$ cat src/rtl/gf233_pkg.sv
// Shared types and constants for the GF(2^233) squaring engine.
// Field: f(x) = x^233 + x^74 + 1.
package gf233_pkg;

    localparam int GF_M     = 233;
    localparam int GF_TRI_K = 74;
    localparam int GF_CNT_W = 8;

    typedef logic [GF_M-1:0]     gf_elem_t;
    typedef logic [GF_CNT_W-1:0] cnt_t;

    typedef enum logic [1:0] {
        IDLE = 2'd0,
        RUN  = 2'd1,
        DONE = 2'd2
    } sqr_state_t;

endpackage

$ cat src/rtl/gf233_sqr_seq_if.sv
// Request/result bundle for the iterated-squaring sequencer.
// master drives start/k/a_in; slave returns busy/done/d_out.
interface gf233_sqr_seq_if;
    import gf233_pkg::*;

    logic     start;
    cnt_t     k;
    gf_elem_t a_in;
    logic     busy;
    logic     done;
    gf_elem_t d_out;

    modport master (output start, output k, output a_in,
                    input  busy,  input  done, input d_out);
    modport slave  (input  start, input  k, input  a_in,
                    output busy,  output done, output d_out);
endinterface

$ cat src/rtl/gf233_sqr_comb.sv
// Combinational squarer: y = a^2 mod (x^233 + x^74 + 1).
// Latency: zero (pure XOR network).
// Backpressure: none, no state.
module gf233_sqr_comb
    import gf233_pkg::*;
(
    input  gf_elem_t a,
    output gf_elem_t y
);

    logic [2*GF_M-2:0] t;

    always_comb begin
        t = '0;
        // Squaring in GF(2) just interleaves zeros between the operand bits.
        for (int i = 0; i < GF_M; i++) begin
            t[2*i] = a[i];
        end
        // Fold from the top down; x^233 = x^74 + 1, so high folds land below i.
        for (int i = 2*GF_M-2; i >= GF_M; i--) begin
            t[i-GF_M]          = t[i-GF_M] ^ t[i];
            t[i-GF_M+GF_TRI_K] = t[i-GF_M+GF_TRI_K] ^ t[i];
        end
        y = t[GF_M-1:0];
    end

endmodule

$ cat src/rtl/gf233_sqr_seq.sv
// Iterated squarer d = a^(2^k) over GF(2^233); build option GF233_SQR_DOUBLE_EN chains two squarers.
// Latency: k+1 edges from accept to done (ceil(k/2)+1 with GF233_SQR_DOUBLE_EN).
// Backpressure: one op in flight; start ignored while busy, no queueing.
module gf233_sqr_seq
    import gf233_pkg::*;
(
    input  logic            clk,
    input  logic            rst_n,
    gf233_sqr_seq_if.slave  bus
);

    sqr_state_t state_q, state_d;
    gf_elem_t   acc_q, acc_d;
    cnt_t       cnt_q, cnt_d;
    gf_elem_t   sqr1;

    gf233_sqr_comb u_sqr1 (.a(acc_q), .y(sqr1));

`ifdef GF233_SQR_DOUBLE_EN
    gf_elem_t sqr2;
    gf233_sqr_comb u_sqr2 (.a(sqr1), .y(sqr2));
`endif

    always_ff @(posedge clk or negedge rst_n) begin
        if (!rst_n) begin
            state_q <= IDLE;
            acc_q   <= '0;
            cnt_q   <= '0;
        end else begin
            state_q <= state_d;
            acc_q   <= acc_d;
            cnt_q   <= cnt_d;
        end
    end

    always_comb begin
        state_d = state_q;
        acc_d   = acc_q;
        cnt_d   = cnt_q;
        unique case (state_q)
            IDLE: begin
                if (bus.start) begin
                    acc_d   = bus.a_in;
                    cnt_d   = bus.k;
                    state_d = (bus.k == '0) ? DONE : RUN;
                end
            end
            RUN: begin
`ifdef GF233_SQR_DOUBLE_EN
                if (cnt_q >= cnt_t'(2)) begin
                    acc_d = sqr2;
                    cnt_d = cnt_q - cnt_t'(2);
                end else begin
                    acc_d = sqr1;
                    cnt_d = cnt_q - cnt_t'(1);
                end
                if (cnt_q <= cnt_t'(2)) begin
                    state_d = DONE;
                end
`else
                acc_d = sqr1;
                cnt_d = cnt_q - cnt_t'(1);
                if (cnt_q == cnt_t'(1)) begin
                    state_d = DONE;
                end
`endif
            end
            DONE: begin
                state_d = IDLE;
            end
            default: begin
                state_d = IDLE;
            end
        endcase
    end

    // Result is a straight view of the accumulator; it only moves on accept or in RUN.
    assign bus.busy  = (state_q != IDLE);
    assign bus.done  = (state_q == DONE);
    assign bus.d_out = acc_q;

endmodule
$ cat src/flat_wrapper.sv
// flat-port wrapper written by rule: the top's interface ports become plain ports
module gf233_sqr_seq_flat import gf233_pkg::*;
  (clk, rst_n, bus_start, bus_k, bus_a_in, bus_busy, bus_done, bus_d_out);
  gf233_sqr_seq_if bus_i ();
  input  logic clk;
  input  logic rst_n;
  input wire logic [$bits(bus_i.start)-1:0] bus_start;
  input wire logic [$bits(bus_i.k)-1:0] bus_k;
  input wire logic [$bits(bus_i.a_in)-1:0] bus_a_in;
  output wire logic [$bits(bus_i.busy)-1:0] bus_busy;
  output wire logic [$bits(bus_i.done)-1:0] bus_done;
  output wire logic [$bits(bus_i.d_out)-1:0] bus_d_out;
  assign bus_i.start = bus_start;
  assign bus_i.k = bus_k;
  assign bus_i.a_in = bus_a_in;
  assign bus_busy = bus_i.busy;
  assign bus_done = bus_i.done;
  assign bus_d_out = bus_i.d_out;
  gf233_sqr_seq u_core (.clk(clk), .rst_n(rst_n), .bus(bus_i));
endmodule
$ cat config.mk
export PLATFORM = ihp-sg13g2
export DESIGN_NAME = gf233_sqr_seq_flat
export DESIGN_NICKNAME = d
export VERILOG_FILES = /design/src/rtl/gf233_pkg.sv /design/src/rtl/gf233_sqr_seq_if.sv /design/src/rtl/gf233_sqr_comb.sv /design/src/rtl/gf233_sqr_seq.sv /design/src/flat_wrapper.sv
export SDC_FILE = /design/constraint.sdc
export NUM_CORES = 1
export LEC_CHECK = 0
export CAP_MARGIN = 20
export CORE_MARGIN = 24
export CORE_UTILIZATION = 63
export DETAILED_ROUTE_END_ITERATION = 8
export DONT_BUFFER_PORTS = 1
export GPL_TIMING_DRIVEN = 0
export HOLD_SLACK_MARGIN = 0.05
export PLACE_DENSITY_LB_ADDON = 0.3
export SETUP_SLACK_MARGIN = 0.15
export SYNTH_ARGS = -nofsm -noshare
export SYNTH_HDL_FRONTEND = slang
export SYNTH_SLANG_ARGS = --single-unit
$ cat constraint.sdc
create_clock -name clk -period 1.5 [get_ports clk]
set_clock_uncertainty 0.1 [all_clocks]
set_input_delay 0.3 -clock clk [delete_from_list [all_inputs] [get_ports clk]]
set_output_delay 0.3 -clock clk [all_outputs]
set_load 0.01 [all_outputs]
$ cat ihp-sg13g2_excerpts/config.mk
# Some lines of ihp-sg13g2/config.mk
# The design's config.mk overrides what is set with ?=.
export DONT_USE_CELLS += \
sg13g2_lgcp_1 \
sg13g2_sighold \
sg13g2_slgcp_1 \
sg13g2_dfrbp_2
export CORE_MARGIN ?= 17.5
export PLACE_DENSITY ?= 0.65
export MIN_ROUTING_LAYER    ?= Metal2
export MAX_ROUTING_LAYER    ?= Metal5
$ cat ihp-sg13g2_excerpts/tech.lef
# Some lines of ihp-sg13g2/lef/sg13g2_tech.lef
LAYER Metal1
  TYPE ROUTING ;
  DIRECTION HORIZONTAL ;
  PITCH 0.42 ;
  WIDTH 0.16 ;
END Metal1
LAYER Metal2
  TYPE ROUTING ;
  DIRECTION VERTICAL ;
  PITCH 0.48 ;
  WIDTH 0.20 ;
END Metal2
LAYER Metal3
  TYPE ROUTING ;
  DIRECTION HORIZONTAL ;
  PITCH 0.42 ;
  WIDTH 0.20 ;
END Metal3
LAYER Metal4
  TYPE ROUTING ;
  DIRECTION VERTICAL ;
  PITCH 0.48 ;
  WIDTH 0.20 ;
END Metal4
LAYER Metal5
  TYPE ROUTING ;
  DIRECTION HORIZONTAL ;
  PITCH 0.42 ;
  WIDTH 0.20 ;
END Metal5
# Some lines of ihp-sg13g2/lef/sg13g2_stdcell.lef
SITE CoreSite
  CLASS CORE ;
  SIZE 0.48 BY 3.78 ;
END CoreSite
$ cat ihp-sg13g2_excerpts/setRC.tcl
# Some lines of ihp-sg13g2/setRC.tcl
# Resistance in kohm and capacitance in pF, per um of wire. Final timing uses extracted values instead.
set_layer_rc -layer Metal2 -resistance 2.53519E-03 -capacitance 1.69121E-04
set_layer_rc -layer Metal3 -resistance 1.54329E-03 -capacitance 1.82832E-04
set_layer_rc -layer Metal4 -resistance 6.31424E-04 -capacitance 1.66454E-04
set_layer_rc -layer Metal5 -resistance 6.84051E-04 -capacitance 8.57431E-05
set_wire_rc -signal -resistance 2.07259E-03 -capacitance 1.73072E-04
set_wire_rc -clock -resistance 2.48603E-03 -capacitance 1.44812E-04
$ cat ihp-sg13g2_excerpts/cells.lib
/* Excerpt of the cell library that the flow read, with its values unchanged. Cells: for some kinds
   of gate, the type with the most instances after synthesis (run 1). Some cells of the worst setup
   path after layout (run 1) are included. Delay tables are given for some arcs of that path, cut to
   the rows and columns near its slews and loads. Of an arc's conditions, only those that set its
   delay on the path are kept. Everything else is left out. */
/* ihp-sg13g2/lib/sg13g2_stdcell_typ_1p20V_25C.lib */
library (sg13g2_stdcell_typ_1p20V_25C) {
  delay_model : table_lookup;
  capacitive_load_unit (1,pf);
  leakage_power_unit : "1pW";
  time_unit : "1ns";
  voltage_unit : "1V";
  input_threshold_pct_fall : 50;
  input_threshold_pct_rise : 50;
  nom_temperature : 25;
  nom_voltage : 1.2;
  output_threshold_pct_fall : 50;
  output_threshold_pct_rise : 50;
  slew_lower_threshold_pct_fall : 20;
  slew_lower_threshold_pct_rise : 20;
  slew_upper_threshold_pct_fall : 80;
  slew_upper_threshold_pct_rise : 80;
  operating_conditions (sg13g2_stdcell_typ_1p20V_25C) {
    process : 1;
    temperature : 25;
    voltage : 1.2;
  }
  lu_table_template (TIMING_DELAY_7x7ds1) {
    variable_1 : input_net_transition;
    variable_2 : total_output_net_capacitance;
  }
  cell (sg13g2_a21oi_2) {
    area : 14.5152;
    pin (Y) {
      direction : "output";
      function : "!((A1*A2)+B1)";
      timing () {
        related_pin : "A2";
        timing_sense : negative_unate;
        timing_type : combinational;
        cell_rise (TIMING_DELAY_7x7ds1) {
          index_1 ("0.0186, 0.0966");
          index_2 ("0.001, 0.0468");
          values ( \
            "0.0509954, 0.185723", \
            "0.0785486, 0.218856" \
          );
        }
      }
    }
    pin (A1) {
      direction : "input";
      capacitance : 0.00581304;
    }
    pin (A2) {
      direction : "input";
      capacitance : 0.00608028;
    }
    pin (B1) {
      direction : "input";
      capacitance : 0.00564011;
    }
  }
  cell (sg13g2_a22oi_1) {
    area : 10.8486;
    cell_leakage_power : 138.865;
    pin (Y) {
      direction : "output";
      function : "!((A1*A2)+(B1*B2))";
    }
    pin (A1) {
      direction : "input";
      capacitance : 0.00310361;
    }
    pin (A2) {
      direction : "input";
      capacitance : 0.00309569;
    }
    pin (B1) {
      direction : "input";
      capacitance : 0.00303787;
    }
    pin (B2) {
      direction : "input";
      capacitance : 0.00301539;
    }
  }
  cell (sg13g2_buf_4) {
    area : 14.5152;
    pin (X) {
      direction : "output";
      function : "A";
      timing () {
        related_pin : "A";
        timing_sense : positive_unate;
        timing_type : combinational;
        cell_rise (TIMING_DELAY_7x7ds1) {
          index_1 ("0.0186, 0.0966");
          index_2 ("0.001, 0.0936");
          values ( \
            "0.0708627, 0.146472", \
            "0.112562, 0.189354" \
          );
        }
      }
    }
    pin (A) {
      direction : "input";
      capacitance : 0.00370215;
    }
  }
  cell (sg13g2_buf_8) {
    area : 23.5872;
    pin (X) {
      direction : "output";
      function : "A";
      timing () {
        related_pin : "A";
        timing_sense : positive_unate;
        timing_type : combinational;
        cell_fall (TIMING_DELAY_7x7ds1) {
          index_1 ("0.0186, 0.0966");
          index_2 ("0.001, 0.1872, 0.312");
          values ( \
            "0.0630408, 0.128584, 0.164302", \
            "0.100198, 0.166951, 0.202729" \
          );
        }
      }
    }
    pin (A) {
      direction : "input";
      capacitance : 0.00856578;
    }
  }
  cell (sg13g2_dfrbpq_1) {
    area : 48.9888;
    cell_leakage_power : 510.516;
    pin (Q) {
      direction : "output";
      function : "IQ";
      timing () {
        related_pin : "CLK";
        timing_sense : non_unate;
        timing_type : rising_edge;
        cell_rise (TIMING_DELAY_7x7ds1) {
          index_1 ("0.0186, 0.0966, 0.174");
          index_2 ("0.001, 0.0234");
          values ( \
            "0.156312, 0.221556", \
            "0.193883, 0.259702", \
            "0.219552, 0.28525" \
          );
        }
      }
    }
    pin (CLK) {
      direction : "input";
      capacitance : 0.00276968;
    }
    pin (D) {
      direction : "input";
      capacitance : 0.00141962;
    }
    pin (RESET_B) {
      direction : "input";
      capacitance : 0.00508666;
    }
    ff (IQ,IQN) {
      clear : "RESET_B'";
      clocked_on : "CLK";
      next_state : "D";
    }
  }
  cell (sg13g2_inv_8) {
    area : 18.144;
    pin (Y) {
      direction : "output";
      function : "!(A)";
      timing () {
        related_pin : "A";
        timing_sense : negative_unate;
        timing_type : combinational;
        cell_fall (TIMING_DELAY_7x7ds1) {
          index_1 ("0.0186, 0.0966, 0.174, 0.3294");
          index_2 ("0.001, 0.1872");
          values ( \
            "0.0159371, 0.0723144", \
            "0.0310848, 0.117886", \
            "0.0387197, 0.151832", \
            "0.0482215, 0.202612" \
          );
        }
      }
    }
    pin (A) {
      direction : "input";
      capacitance : 0.0224507;
    }
  }
  cell (sg13g2_mux2_1) {
    area : 18.144;
    pin (X) {
      direction : "output";
      function : "(!S*A0)+(S*A1)";
      timing () {
        related_pin : "S";
        timing_sense : negative_unate;
        timing_type : combinational;
        when : "(A0 * !A1)";
        cell_fall (TIMING_DELAY_7x7ds1) {
          index_1 ("0.0186, 0.0966");
          index_2 ("0.001, 0.0234");
          values ( \
            "0.138607, 0.204684", \
            "0.171992, 0.237997" \
          );
        }
      }
    }
    pin (A0) {
      direction : "input";
      capacitance : 0.00278055;
    }
    pin (A1) {
      direction : "input";
      capacitance : 0.00288461;
    }
    pin (S) {
      direction : "input";
      capacitance : 0.00505031;
    }
  }
  cell (sg13g2_nand2_1) {
    area : 7.2576;
    cell_leakage_power : 81.2456;
    pin (Y) {
      direction : "output";
      function : "!(A*B)";
    }
    pin (A) {
      direction : "input";
      capacitance : 0.00288593;
    }
    pin (B) {
      direction : "input";
      capacitance : 0.00297812;
    }
  }
  cell (sg13g2_o21ai_1) {
    area : 9.072;
    cell_leakage_power : 126.64;
    pin (Y) {
      direction : "output";
      function : "!((A1+A2)*B1)";
    }
    pin (A1) {
      direction : "input";
      capacitance : 0.00337155;
    }
    pin (A2) {
      direction : "input";
      capacitance : 0.0033406;
    }
    pin (B1) {
      direction : "input";
      capacitance : 0.00320963;
    }
  }
  cell (sg13g2_xor2_1) {
    area : 14.5152;
    cell_leakage_power : 184.817;
    pin (X) {
      direction : "output";
      function : "(A^B)";
    }
    pin (A) {
      direction : "input";
      capacitance : 0.00574527;
    }
    pin (B) {
      direction : "input";
      capacitance : 0.00513561;
    }
  }
}
# == Yosys cells after proc, flatten, opt, wreduce, memory -nomap -nowiden ==
# Index checks and enable logic that the tools add are counted.
# op_classes
n_addsub,1
n_mul,0
div,0
n_lt_le_gt_ge,0
n_eq_ne,5
n_shift,0
mux,8
bitwise,153
reduce_logical,6
# ops
op,n
$pmux 233 s2,1
$mux 233,1
$xor 1x1->1,153
$pmux 8 s2,1
$eq 8x1->1 const B,1
$logic_not 8->1,1
$mux 8,1
$sub 8x1->8 const B,1
$mux 2,3
$pmux 2 s2,1
$reduce_and 2->1,2
$reduce_bool 2->1,2
$eq 2x1->1 const B,1
$eq 2x2->1 const B,1
$logic_not 2->1,1
$ne 2x1->1 const B,1
$ne 2x2->1 const B,1
# word_totals
ff_bits,243
latch_bits,0
ramBits,0
mem_bits_ro,0
inputBits,244
out_inout_bits,235
word_cells,176
mem_count,0

# == Logic depth before layout (Yosys ltp) ==
# Gate-level depths: netlist (run 1).
# logic_depth
ltp_word,4
depth_mapped,9

# == Hierarchy ==
# Synthesis (run 1) repeated with hierarchy kept, for this count alone.
# unflattened
cells_unflattened,1590
hier_area_um2,25083.7
# by_module_without_submodules
mod,n_inst,cells_each,area_each_um2,seq_area_each_um2
gf233_sqr_seq,1,1357,22282.3,11904.3
gf233_sqr_comb,1,233,2801.4,0.0

# == Worst setup path before layout (run 1) ==
# OpenSTA, ideal clock, no wires.
# synth_path
kind,input-to-reg
from,input port bus_start
to,register u_core.acc_q[24] (netlist: u_core.bus.d_out[24])
setup_time_ns,0.128
t_arrival_ns,0.861
t_required_ns,1.272
setup_slack_ns,0.411
stages,8
n_path_buf,5
cell_sequence,buf_8 -> o21ai_1 -> buf_2 -> buf_8 -> buf_16 -> buf_8 -> nand2_1 -> o21ai_1
# synth_via
elab_chain_cells,2
# synth_lines
element,line_no,text
"start, declared",flat_wrapper.sv:7,input wire logic [$bits(bus_i.start)-1:0] bus_start;
$ne 2x2->1 (no line),n/a,
$reduce_and 2->1 (no line),n/a,
"end signal, assigned",gf233_sqr_seq.sv:27,acc_q <= '0;
"end signal, assigned",gf233_sqr_seq.sv:31,acc_q <= acc_d;
"end, declared",gf233_sqr_seq.sv:13,"gf_elem_t acc_q, acc_d;"
# Every way passes these cells.
# A chain may end at the register's enable or synchronous reset.

# == Worst setup path after layout (run 1) ==
# layout_path
from,register u_core.state_q[0]
to,register u_core.acc_q[15] (netlist: u_core.bus.d_out[15])
# layout_via
elab_chain_cells,3
# layout_lines
element,line_no,text
"start, declared",gf233_sqr_seq.sv:12,"sqr_state_t state_q, state_d;"
"start signal, assigned",gf233_sqr_seq.sv:30,state_q <= state_d;
$eq 2x1->1 / $logic_not 2->1 (equally long branches),gf233_sqr_seq.sv:40,unique case (state_q)
$reduce_bool 2->1 (no line) / $ne 2x2->1 (equally long branches),n/a,
$reduce_and 2->1 (no line),n/a,
# Several ways; a longest one is shown, not always the timed one.

# == Use of the excerpt's cells after synthesis (run 1) ==
# synth_cells_by_type
lib_cell,n,area_um2
dfrbpq_1,243,11904.3
o21ai_1,206,1868.8
nand2_1,199,1444.3
a22oi_1,155,1681.5
xor2_1,150,2177.3
mux2_1,76,1378.9
buf_8,33,778.4
buf_4,13,188.7
inv_8,2,36.3
a21oi_2,1,14.5
other types (21),197,1972.3
all cells,1275,23445.3

# == Slew, load and delay along the final worst setup path (run 1) ==
# With extracted wires. A load is pins plus wire; the timer also models wire resistance, so a delay can differ from the table's value at that load.
# layout_path_start
kind,reg-to-reg
launch_clk_at_ns,0.2940
# layout_arcs
lib_cell,pins,edges,wire_delay_in_ns,input_slew_ns,load_pF,cell_delay_ns
dfrbpq_1,CLK -> Q,rise -> rise,0.0000,0.0258,0.0102,0.1865
buf_8,A -> X,rise -> rise,0.0001,0.0507,0.0366,0.0852
buf_16,A -> X,rise -> rise,0.0008,0.0318,0.0314,0.0683
buf_16,A -> X,rise -> rise,0.0007,0.0222,0.0462,0.0660
buf_1,A -> X,rise -> rise,0.0009,0.0250,0.0304,0.1372
inv_8,A -> Y,rise -> fall,0.0008,0.1298,0.0290,0.0488
buf_8,A -> X,fall -> fall,0.0009,0.0337,0.0635,0.0918
a21oi_2,A2 -> Y,fall -> rise,0.0012,0.0384,0.0128,0.0929
buf_8,A -> X,rise -> rise,0.0002,0.0789,0.0665,0.1101
buf_8,A -> X,rise -> rise,0.0018,0.0469,0.0283,0.0802
buf_4,A -> X,rise -> rise,0.0003,0.0280,0.0703,0.1305
mux2_1,S -> X,rise -> fall,0.0005,0.0850,0.0048,0.1783
# layout_capture
t_arrival_ns,1.5780
t_required_ns,1.5690
setup_slack_ns,-0.0090

==> summary.md, run 1 <==
| Metric | Value |
|---|---|
| CTS clk-pin slew, worst paths | `30 ps` |
| CP cell instances | `buf_8 -> buf_16 -> buf_16 -> buf_1 -> inv_8 -> buf_8 -> a21oi_2 -> buf_8 -> buf_8 -> buf_4 -> mux2_1` |
| RSZ-0062 raised after global routing | `yes` |
| Die Y | `241 µm` |
| Clock sink count | `243` |
| Tapcell count | `0` |
| Antenna cells | `0` |
| Placed inst area | `24,200 µm²` |
| Failing checks | `setup timing` |
| Clk Latency, worst-skew pair | `300 ps` |
| DRC violations left | `0` |
| CTS max path bufs | `3` |
| Metal4 WL | `10,800 µm` |
| Slew HR | `82.6%` |
| Final count of negative-setup-slack endpoints | `3` |
| Clock root buffer | `buf_8` |
| Die area | `58,000 µm²` |
| Hold WS | `50.0 ps` |
| Critical path class | `reg -> reg` |
| Starting Density | `64.5%` |
| Post-Synthesis Cells | `1,275` |
| Fin util | `79.6%` |
| GR Overflow Total | `0` |
| R2R Setup Slk | `-9 ps` |
| Synthesized area | `23,500 µm²` |
| Reg2Reg Launch Point | `u_core.state_q[0]` |
| Seq/Total Area, Yosys | `50.8%` |
| Count of max-cap constraint violations | `0` |
| I/O Pins | `479` |
| HPWL after detailed placement | `70,200 µm` |
| DR vias/cell | `8.37` |
| CP max stage cell | `dfrbpq_1` |
| Setup WS pre-CTS | `-1050 ps` |
| Post-DR wirelength/cell | `60.0 µm` |
| Number of DRC markers in iteration 0 | `1,746` |
| Row count | `50` |
| Post-synth cell types | `31` |
| Least-Margin Pin Slew | `437 ps` |
| Power Total | `35,900 µW` |
| Top cell by count, worst path | `buf_8` |
| H-tree levels | `3` |
| Die width | `241 µm` |
| Startpoint Class | `flop` |
| Port Buffers | `0` |
| ANT nets after route | `0` |
| Max-fanout violation count | `0` |
| Area growth syn-to-layout | `23.5%` |
| CP Capture Type | `flop` |
| Total wire length | `91,100 µm` |
| DR WL Metal3 | `42,000 µm` |
| Num CTS Buffers | `40` |
| Final hold viol count | `0` |
| Outcome | `finished with violations` |
| Wl on Metal2 | `37,700 µm` |
| Largest net degree at the start of global routing | `244` |
| First-pass DRT Iterations | `5` |
| R2r endpoint | `u_core.bus.d_out[15]` |
| GRT Resource Usage Total | `19.7%` |
| Period utilisation layout | `101%` |
| Initial antenna violation count | `0` |
| Mapped Nets | `1,519` |
| FMAX | `663 MHz` |
| First-pass GRT wire length | `120,000 µm` |
| Worst EP arrival | `1580 ps` |
| Crit-path max cell delay | `190 ps` |
| Layout cell share with drive strength beyond 1 | `16.0%` |
| Via count | `12,700` |
| Flops & latches, synth | `243` |
| Post-synth top flop | `dfrbpq_1` |
| Max layer used | `Metal5` |
| Post-layout instance area | `29,000 µm²` |
| Worst Path Required | `1570 ps` |
| Peak VDD IR | `27,200 µV` |
| CP Max Fanout | `8` |
| Placeable Area | `36,400 µm²` |
| Leak | `0.776 µW` |
| R2R depth | `11` |
| CTS tree | `built` |
| Worst Hold Class | `in -> async` |
| Crit path time final | `1510 ps` |
| GP Congestion | `0.676` |
| # nets final | `1,762` |
| Final Worst Setup Slack | `-9.05 ps` |
| Vias in the first global route | `11,400` |
| Yosys warnings | `1` |
| Crit path from | `u_core.state_q[0]` |
| Max Slew Vio Count | `0` |
| Mapped Avg Cell Area | `18.4 µm²` |
| Power density over the cells | `1240 nW/µm²` |
-- critical path: cells and delay by family, from the launching register on --
family	cells	cell delay [ps]
AO/OA/AOI/OAI	1	90
buffers and inverters	9	830
flip-flops	1	190
multiplexers	1	180
-- report_power, final --
part / internal (µW) / switching, µW
clock: 3630 / 2010
combinational: 6080 / 5470
sequential: 13700 / 5020
total: 23400 / 12500
-- state kept, by name, summed over array words and instances, names as in the netlist --
name and flops:
u_core.state_q 2, u_core.cnt_q 8, u_core.bus.d_out 233
-- per-stage QoR --
step	std cells	TNS, ps
2_1_floorplan	1275	0
3_5_place_dp	1373	-122630
4_1_cts	1502	-5.30
3_3_place_gp	1275	0
6_report	1518	-18.5
5_1_grt	1518	-239
-- area by class of cell --
class | instances | area, µm²
multi-input combinational | 922 | 9910
clock buffer | 42 | 1710
buffer | 104 | 1880
timing repair buffer | 201 | 3480
inverter | 6 | 74.4
sequential | 243 | 11900
fill | 1256 | 7420
-- layout by cell type, fill, tap and decap left out, drive strengths merged --
cell	instances
nand2	199
nand3b	1
nand3	4
and2	45
mux2	76
a22oi	155
a21o	2
nand2b	3
a221oi	3
nor2	9
nor3	4
xor2	150
o21ai	206
dlygate4sd3	71
a21oi	52
or4	1
nand4	1
nor4	5
buf	276
xnor2	1
dfrbpq	243
nor2b	5
inv	6
-- logic make-up (layout without fill, tap and decap cells) --
kind of cell / count (synthesis) / count (layout) / share of synthesized area [%]
AO/OA/AOI/OAI: 418 / 418 / 17.5
AND/OR/NAND/NOR: 277 / 277 / 9.37
flip-flops: 243 / 243 / 50.8
XOR/XNOR: 151 / 151 / 9.35
buffers and inverters: 110 / 353 / 7.15
multiplexers: 76 / 76 / 5.88
-- layer usage --
layer	global-route usage (%)	vias to the layer above
Metal1	-	5204
Metal2	44.6	6224
Metal3	32.6	1207
Metal4	3.15	64
Metal5	0.0358	-
-- cell usage after synthesis, drive strengths merged, types with 2 or more instances --
library cell  count  area share [%]
dfrbpq          243              51
o21ai           206             8.0
nand2           199             6.2
a22oi           155             7.2
xor2            150             9.3
buf             104             6.9
mux2             76             5.9
a21oi            52             2.0
and2             45             1.7
nor2              9            0.28
inv               6            0.25
nor2b             5            0.21
nor4              5            0.37
nand3             4            0.15
nor3              4            0.15
a221oi            3            0.19
nand2b            3            0.14
a21o              2            0.11
-- worst max path at each step --
stage                                       end  slack, ps
after floorplan            u_core.bus.d_out[24]        410
after CTS                              bus_done         -5
after detailed placement        u_core.cnt_q[2]      -1050
final                      u_core.bus.d_out[15]         -9
after global placement    u_core.bus.d_out[145]        260
after global routing        u_core.bus.d_out[1]        -40
-- repair_timing --
item,CTS,global route
pin swaps,12,26
setup buffers,21,11
setup endpoints to repair,244,202
hold buffers,66,5
hold endpoints to repair,66,5
resized for setup,170,75
Note: power is estimated with default switching activity, not from simulation.
==> run 2: changes to the inputs <==
Settings changed: CELL_PAD_IN_SITES_DETAIL_PLACEMENT set to 2, CELL_PAD_IN_SITES_GLOBAL_PLACEMENT set to 2, CORE_UTILIZATION 63 to 41.
==> summary.md, run 2 (synthesis gave the netlist of run 1 again) <==
| Metric | Value |
|---|---|
| Power Total | `39,800 µW` |
| Register area | `11,900 µm²` |
| Initial antenna violation count | `0` |
| Crit path max-delay family | `buffers and inverters` |
| Most frequent cells in the layout | `dfrbpq_1 (241), o21ai_1 (206), a22oi_1 (155), nand2_2 (153), xor2_1 (150)` |
| Max-fanout violation count | `1` |
| Tapcell count | `0` |
| DR WL Metal3 | `52,700 µm` |
| DR vias/cell | `8.18` |
| Starting Density | `41.9%` |
| Startpoint Class | `flop` |
| Total wire length | `117,000 µm` |
| ANT nets after route | `0` |
| Post-layout instance area | `33,300 µm²` |
| CP max stage cell | `dfrbpq_2` |
| Wl on Metal2 | `56,000 µm` |
| First-pass DRT Iterations | `5` |
| Largest net degree at the start of global routing | `244` |
| Crit-path max cell delay | `180 ps` |
| CP cell instances | `buf_8 -> buf_8 -> o21ai_1 -> buf_2 -> buf_8 -> buf_16 -> buf_2 -> buf_8 -> buf_8 -> buf_16 -> buf_16 -> a22oi_1 -> o21ai_1` |
| Count of max-cap constraint violations | `0` |
| Via count | `13,200` |
| Post-DR wirelength/cell | `72.1 µm` |
| Top cell by count, worst path | `buf_8` |
| Worst Hold Class | `in -> async` |
| Max FFs per register | `233` |
| CP Max Fanout | `8` |
| Period utilisation layout | `107%` |
| FMAX | `622 MHz` |
| GR Overflow Total | `0` |
| Critical path class | `reg -> reg` |
| Failing checks | `fanout limit, setup timing` |
| Clock root buffer | `buf_8` |
| Final hold viol count | `0` |
| Power density over the cells | `1190 nW/µm²` |
| Multi-input logic area | `10,500 µm²` |
| Commonest non-fill, non-tap cell in the layout | `dfrbpq_1` |
| Worst EP arrival | `1670 ps` |
| Crit path time final | `1610 ps` |
| Slew HR | `79.7%` |
| GRT Resource Usage Total | `16.6%` |
| Number of DRC markers in iteration 0 | `1,506` |
| # fillers | `2,956` |
| Placed inst area | `24,200 µm²` |
| RSZ-0062 raised after global routing | `yes` |
| CTS clk-pin slew, worst paths | `30 ps` |
| Clk Latency, worst-skew pair | `320 ps` |
| Port Buffers | `0` |
| Vias in the first global route | `12,200` |
| Final Worst Setup Slack | `-107 ps` |
| Num CTS Buffers | `40` |
| Leak | `1.79 µW` |
| Die area | `82,500 µm²` |
| Metal4 WL | `7850 µm` |
| Layout cell share with drive strength beyond 1 | `27.7%` |
| Reg2Reg Launch Point | `u_core.state_q[0]` |
| CP Capture Type | `flop` |
| CTS tree | `built` |
| HPWL after detailed placement | `84,300 µm` |
| DRC violations left | `0` |
| Worst Path Required | `1560 ps` |
| Row count | `62` |
| Peak VDD IR | `17,400 µV` |
| Placeable Area | `56,000 µm²` |
| Least-Margin Pin Slew | `508 ps` |
| Outcome | `finished with violations` |
| First-pass GRT wire length | `140,000 µm` |
| Crit path from | `u_core.state_q[0]` |
| I/O Pins | `479` |
| Final count of negative-setup-slack endpoints | `94` |
| CP bufs+invs | `10` |
| GP Congestion | `0.629` |
| Area growth syn-to-layout | `42.1%` |
| # nets final | `1,861` |
| Die width | `287 µm` |
| Clock sink count | `243` |
| CTS max path bufs | `3` |
| Max Slew Vio Count | `0` |
| Die Y | `287 µm` |
| H-tree levels | `3` |
==> run 2: worst paths after layout <==
path	endpoint	slack [ps]	cells after the start
max reg2reg	u_core.cnt_q[4]	-110	13
min	u_core.bus.d_out[105]	40	0
min reg2reg	u_core.bus.d_out[108]	230	2
max in group asynchronous	u_core.bus.d_out[4]	960	0
max	u_core.cnt_q[4]	-110	13
min in group clk	u_core.bus.d_out[129]	70	2
==> run 2: area by class of cell <==
| type | count | area share (%) |
|---|---|---|
| clock buffer | 42 | 5.13 |
| multi-input combinational | 922 | 31.4 |
| buffer | 104 | 7.52 |
| sequential | 243 | 35.7 |
| inverter | 6 | 0.223 |
| antenna | 1 | 0.0163 |
| timing repair buffer | 300 | 20.0 |
==> run 2: worst register-to-register path, stage delays in order, from the launching register on <==
cell and delay, ps:
dfrbpq_2 180, buf_8 80, buf_8 80, o21ai_1 150
buf_2 150, buf_8 100, buf_16 90, buf_2 90
buf_8 70, buf_8 70, buf_16 70, buf_16 70
a22oi_1 90, o21ai_1 70
==> run 2: where the power goes <==
group / total [µW] / switching, µW / internal [µW]
combinational: 14600 / 6790 / 7840
clock: 5820 / 2190 / 3630
sequential: 19300 / 5620 / 13700
==> run 2: timing repair <==
item,4_1_cts,5_1_grt
pin swaps,18,40
gates resized for setup,209,387
hold buffers,108,3
hold endpoints to repair,108,3
setup endpoints to repair,245,235
setup buffers,24,67
==> run 2: through the flow <==
| step | hold slack (ps) | utilization (%) | worst slack [ps] | TNS [ps] | instances |
|---|---|---|---|---|---|
| global route | 30.2 | 59.5 | -142 | -8650 | 1617 |
| detailed placement | 230 | 43.1 | -1220 | -148800 | 1373 |
| global placement | 223 | 41.9 | 211 | 0 | 1275 |
| CTS | 50.6 | 52.2 | -8.41 | -8.41 | 1547 |
| floorplan | 196 | - | 411 | 0 | 1275 |
| finish | 40.5 | 59.5 | -107 | -2630 | 1618 |
==> run 2: per-layer routing <==
metal | up-vias | global-route usage [%] | part of all wire [%]
Metal2 | 7057 | 38.9 | 48
Metal4 | 15 | 1.18 | 6.7
Metal5 | - | 0 | 0.12
Metal3 | 761 | 27.5 | 45
Metal1 | 5408 | - | -
==> run 3: changes to the inputs <==
Settings changed: REMOVE_ABC_BUFFERS set to 1.
==> summary.md, run 3 (synthesis gave the netlist of run 1 again) <==
| Metric | Value |
|---|---|
| Outcome | `finished with violations` |
| Failing checks | `setup timing` |
| Power density over the cells | `1180 nW/µm²` |
| Placeable Area | `56,000 µm²` |
| Initial antenna violation count | `0` |
| Post-Layout Cell Count | `1,542` |
| Final Worst Setup Slack | `-8.85 ps` |
| Wl on Metal2 | `48,100 µm` |
| GP Congestion | `0.616` |
| Comb pwr share | `33.8%` |
| Clock sink count | `243` |
| Net Sw Frac | `34.1%` |
| R2R Setup Slk | `-9 ps` |
| Crit-path max cell delay | `190 ps` |
| CP Max Fanout | `8` |
| Slew HR | `79.6%` |
| Least-Margin Pin Slew | `512 ps` |
| H-tree levels | `3` |
| Post-layout instance area | `30,900 µm²` |
| Peak VDD IR | `15,800 µV` |
| Critical path class | `reg -> reg` |
| GR Overflow Total | `0` |
| Seq pwr share | `50.3%` |
| FMAX | `663 MHz` |
| Crit path max-delay family | `buffers and inverters` |
| DR WL Metal3 | `40,700 µm` |
| Max FFs per register | `233` |
| Worst Path Required | `1560 ps` |
| Max-fanout violation count | `0` |
| Starting Density | `41.9%` |
| Sw Pwr | `12,400 µW` |
| I/O Pins | `479` |
| # nets final | `1,786` |
| Count of max-cap constraint violations | `0` |
| Antenna cells | `0` |
| Metal4 WL | `4160 µm` |
| CP cell instances | `buf_8 -> buf_16 -> buf_16 -> buf_16 -> nor2b_2 -> buf_8 -> buf_16 -> buf_16 -> buf_16 -> buf_16 -> buf_1 -> a22oi_1 -> o21ai_1` |
| First-pass DRT Iterations | `5` |
| Layout cell share with drive strength beyond 1 | `20.2%` |
| Die Y | `287 µm` |
| Post-DR wirelength/cell | `60.3 µm` |
| CTS max path bufs | `3` |
| RSZ-0062 raised after global routing | `yes` |
| Number of DRC markers in iteration 0 | `1,047` |
| Leak | `1.89 µW` |
| Commonest non-fill, non-tap cell in the layout | `dfrbpq_1` |
| CTS clk-pin slew, worst paths | `30 ps` |
| CP Capture Type | `flop` |
| CP bufs+invs | `10` |
| Num CTS Buffers | `40` |
| Power Total | `36,300 µW` |
| Largest net degree at the start of global routing | `244` |
| Row count | `62` |
| DR vias/cell | `7.77` |
| Port Buffers | `0` |
| Area growth syn-to-layout | `31.7%` |
| CTS tree | `built` |
| Worst Hold Class | `in -> async` |
| ANT nets after route | `0` |
| Clk pwr share | `15.9%` |
| Clock root buffer | `buf_8` |
| Max Slew Vio Count | `0` |
| Top cell by count, worst path | `buf_16` |
| Placed cells | `1,329` |
| Die area | `82,500 µm²` |
| Crit path time final | `1510 ps` |
| Startpoint Class | `flop` |
| Clk Latency, worst-skew pair | `300 ps` |
| First-pass GRT wire length | `120,000 µm` |
| # fillers | `3,050` |
| Pint | `24,000 µW` |
| Period utilisation layout | `101%` |
| GRT Resource Usage Total | `13.5%` |
| Tapcell count | `0` |
| DRC violations left | `0` |
| Most frequent cells in the layout | `dfrbpq_1 (241), o21ai_1 (206), a22oi_1 (155), xor2_1 (150), dlygate4sd3_1 (107)` |
| Die width | `287 µm` |
| Total wire length | `93,000 µm` |
| CP max stage cell | `dfrbpq_2` |
| Vias in the first global route | `12,000` |
| Worst EP arrival | `1570 ps` |
| Via count | `12,000` |
| HPWL after detailed placement | `64,100 µm` |
| Placed inst area | `23,000 µm²` |
| Final hold viol count | `0` |
| Final count of negative-setup-slack endpoints | `4` |
==> run 3: changes by cell type in the layout (fill, tap and decap cells not counted), sizes merged <==
cell / delta
dlygate4sd3: -4
buf: -71
antennanp: -1
==> run 3: worst paths after layout <==
| kind | startpoint | end | cells after the start |
|---|---|---|---|
| min | rst_n | u_core.bus.d_out[177] | 0 |
| max | u_core.state_q[0] | u_core.bus.d_out[20] | 13 |
| min in group clk | bus_a_in[10] | u_core.bus.d_out[10] | 2 |
| max reg2reg | u_core.state_q[0] | u_core.bus.d_out[20] | 13 |
| min reg2reg | u_core.bus.d_out[111] | u_core.bus.d_out[111] | 2 |
| max in group asynchronous | rst_n | u_core.bus.d_out[227] | 0 |
==> run 3: cell type report <==
type	instances	area (µm²)	share of cell area (%)
inverter	6	58.1	0.188
multi-input combinational	922	10200	33.2
sequential	243	11900	38.6
timing repair buffer	329	6960	22.5
clock buffer	42	1710	5.53
==> run 3: layer usage <==
metal	global-route usage [%]	vias up	share of wire, %
Metal1	-	5256	-
Metal2	33.2	6270	52
Metal3	21.2	454	44
Metal4	0.698	4	4.5
Metal5	0	-	0.047
==> run 3: timing repair <==
| action | in CTS | in global routing |
|---|---|---|
| gates resized for setup | 349 | 185 |
| hold buffers | 102 | 5 |
| setup endpoints to repair | 245 | 242 |
| setup buffers | 30 | 34 |
| pin swaps | 27 | 60 |
| endpoints found under the hold margin | 103 | 5 |
==> run 3: stage by stage <==
step           setup WS [ps]  TNS [ps]  utilization, %  hold slack [ps]
6_report               -8.85     -12.6            55.1             31.7
5_1_grt                -75.8     -1120            55.1             41.9
3_5_place_dp           -1180   -200010            41.0              229
2_1_floorplan          -6980  -1444300               -              197
3_3_place_gp          -12640  -2711540            39.0              217
4_1_cts                 10.4         0            51.4             27.9
==> run 3: power by group through the flow <==
| stage | clock [µW] | sequential (µW) | combinational, µW |
|---|---|---|---|
| floorplan | 0 | 16400 | 6930 |
| global placement | 0 | 18300 | 7840 |
| detailed placement | 0 | 18200 | 8730 |
| CTS | 5690 | 18100 | 10500 |
| global route | 5950 | 18700 | 13100 |
| finish | 5770 | 18300 | 12300 |
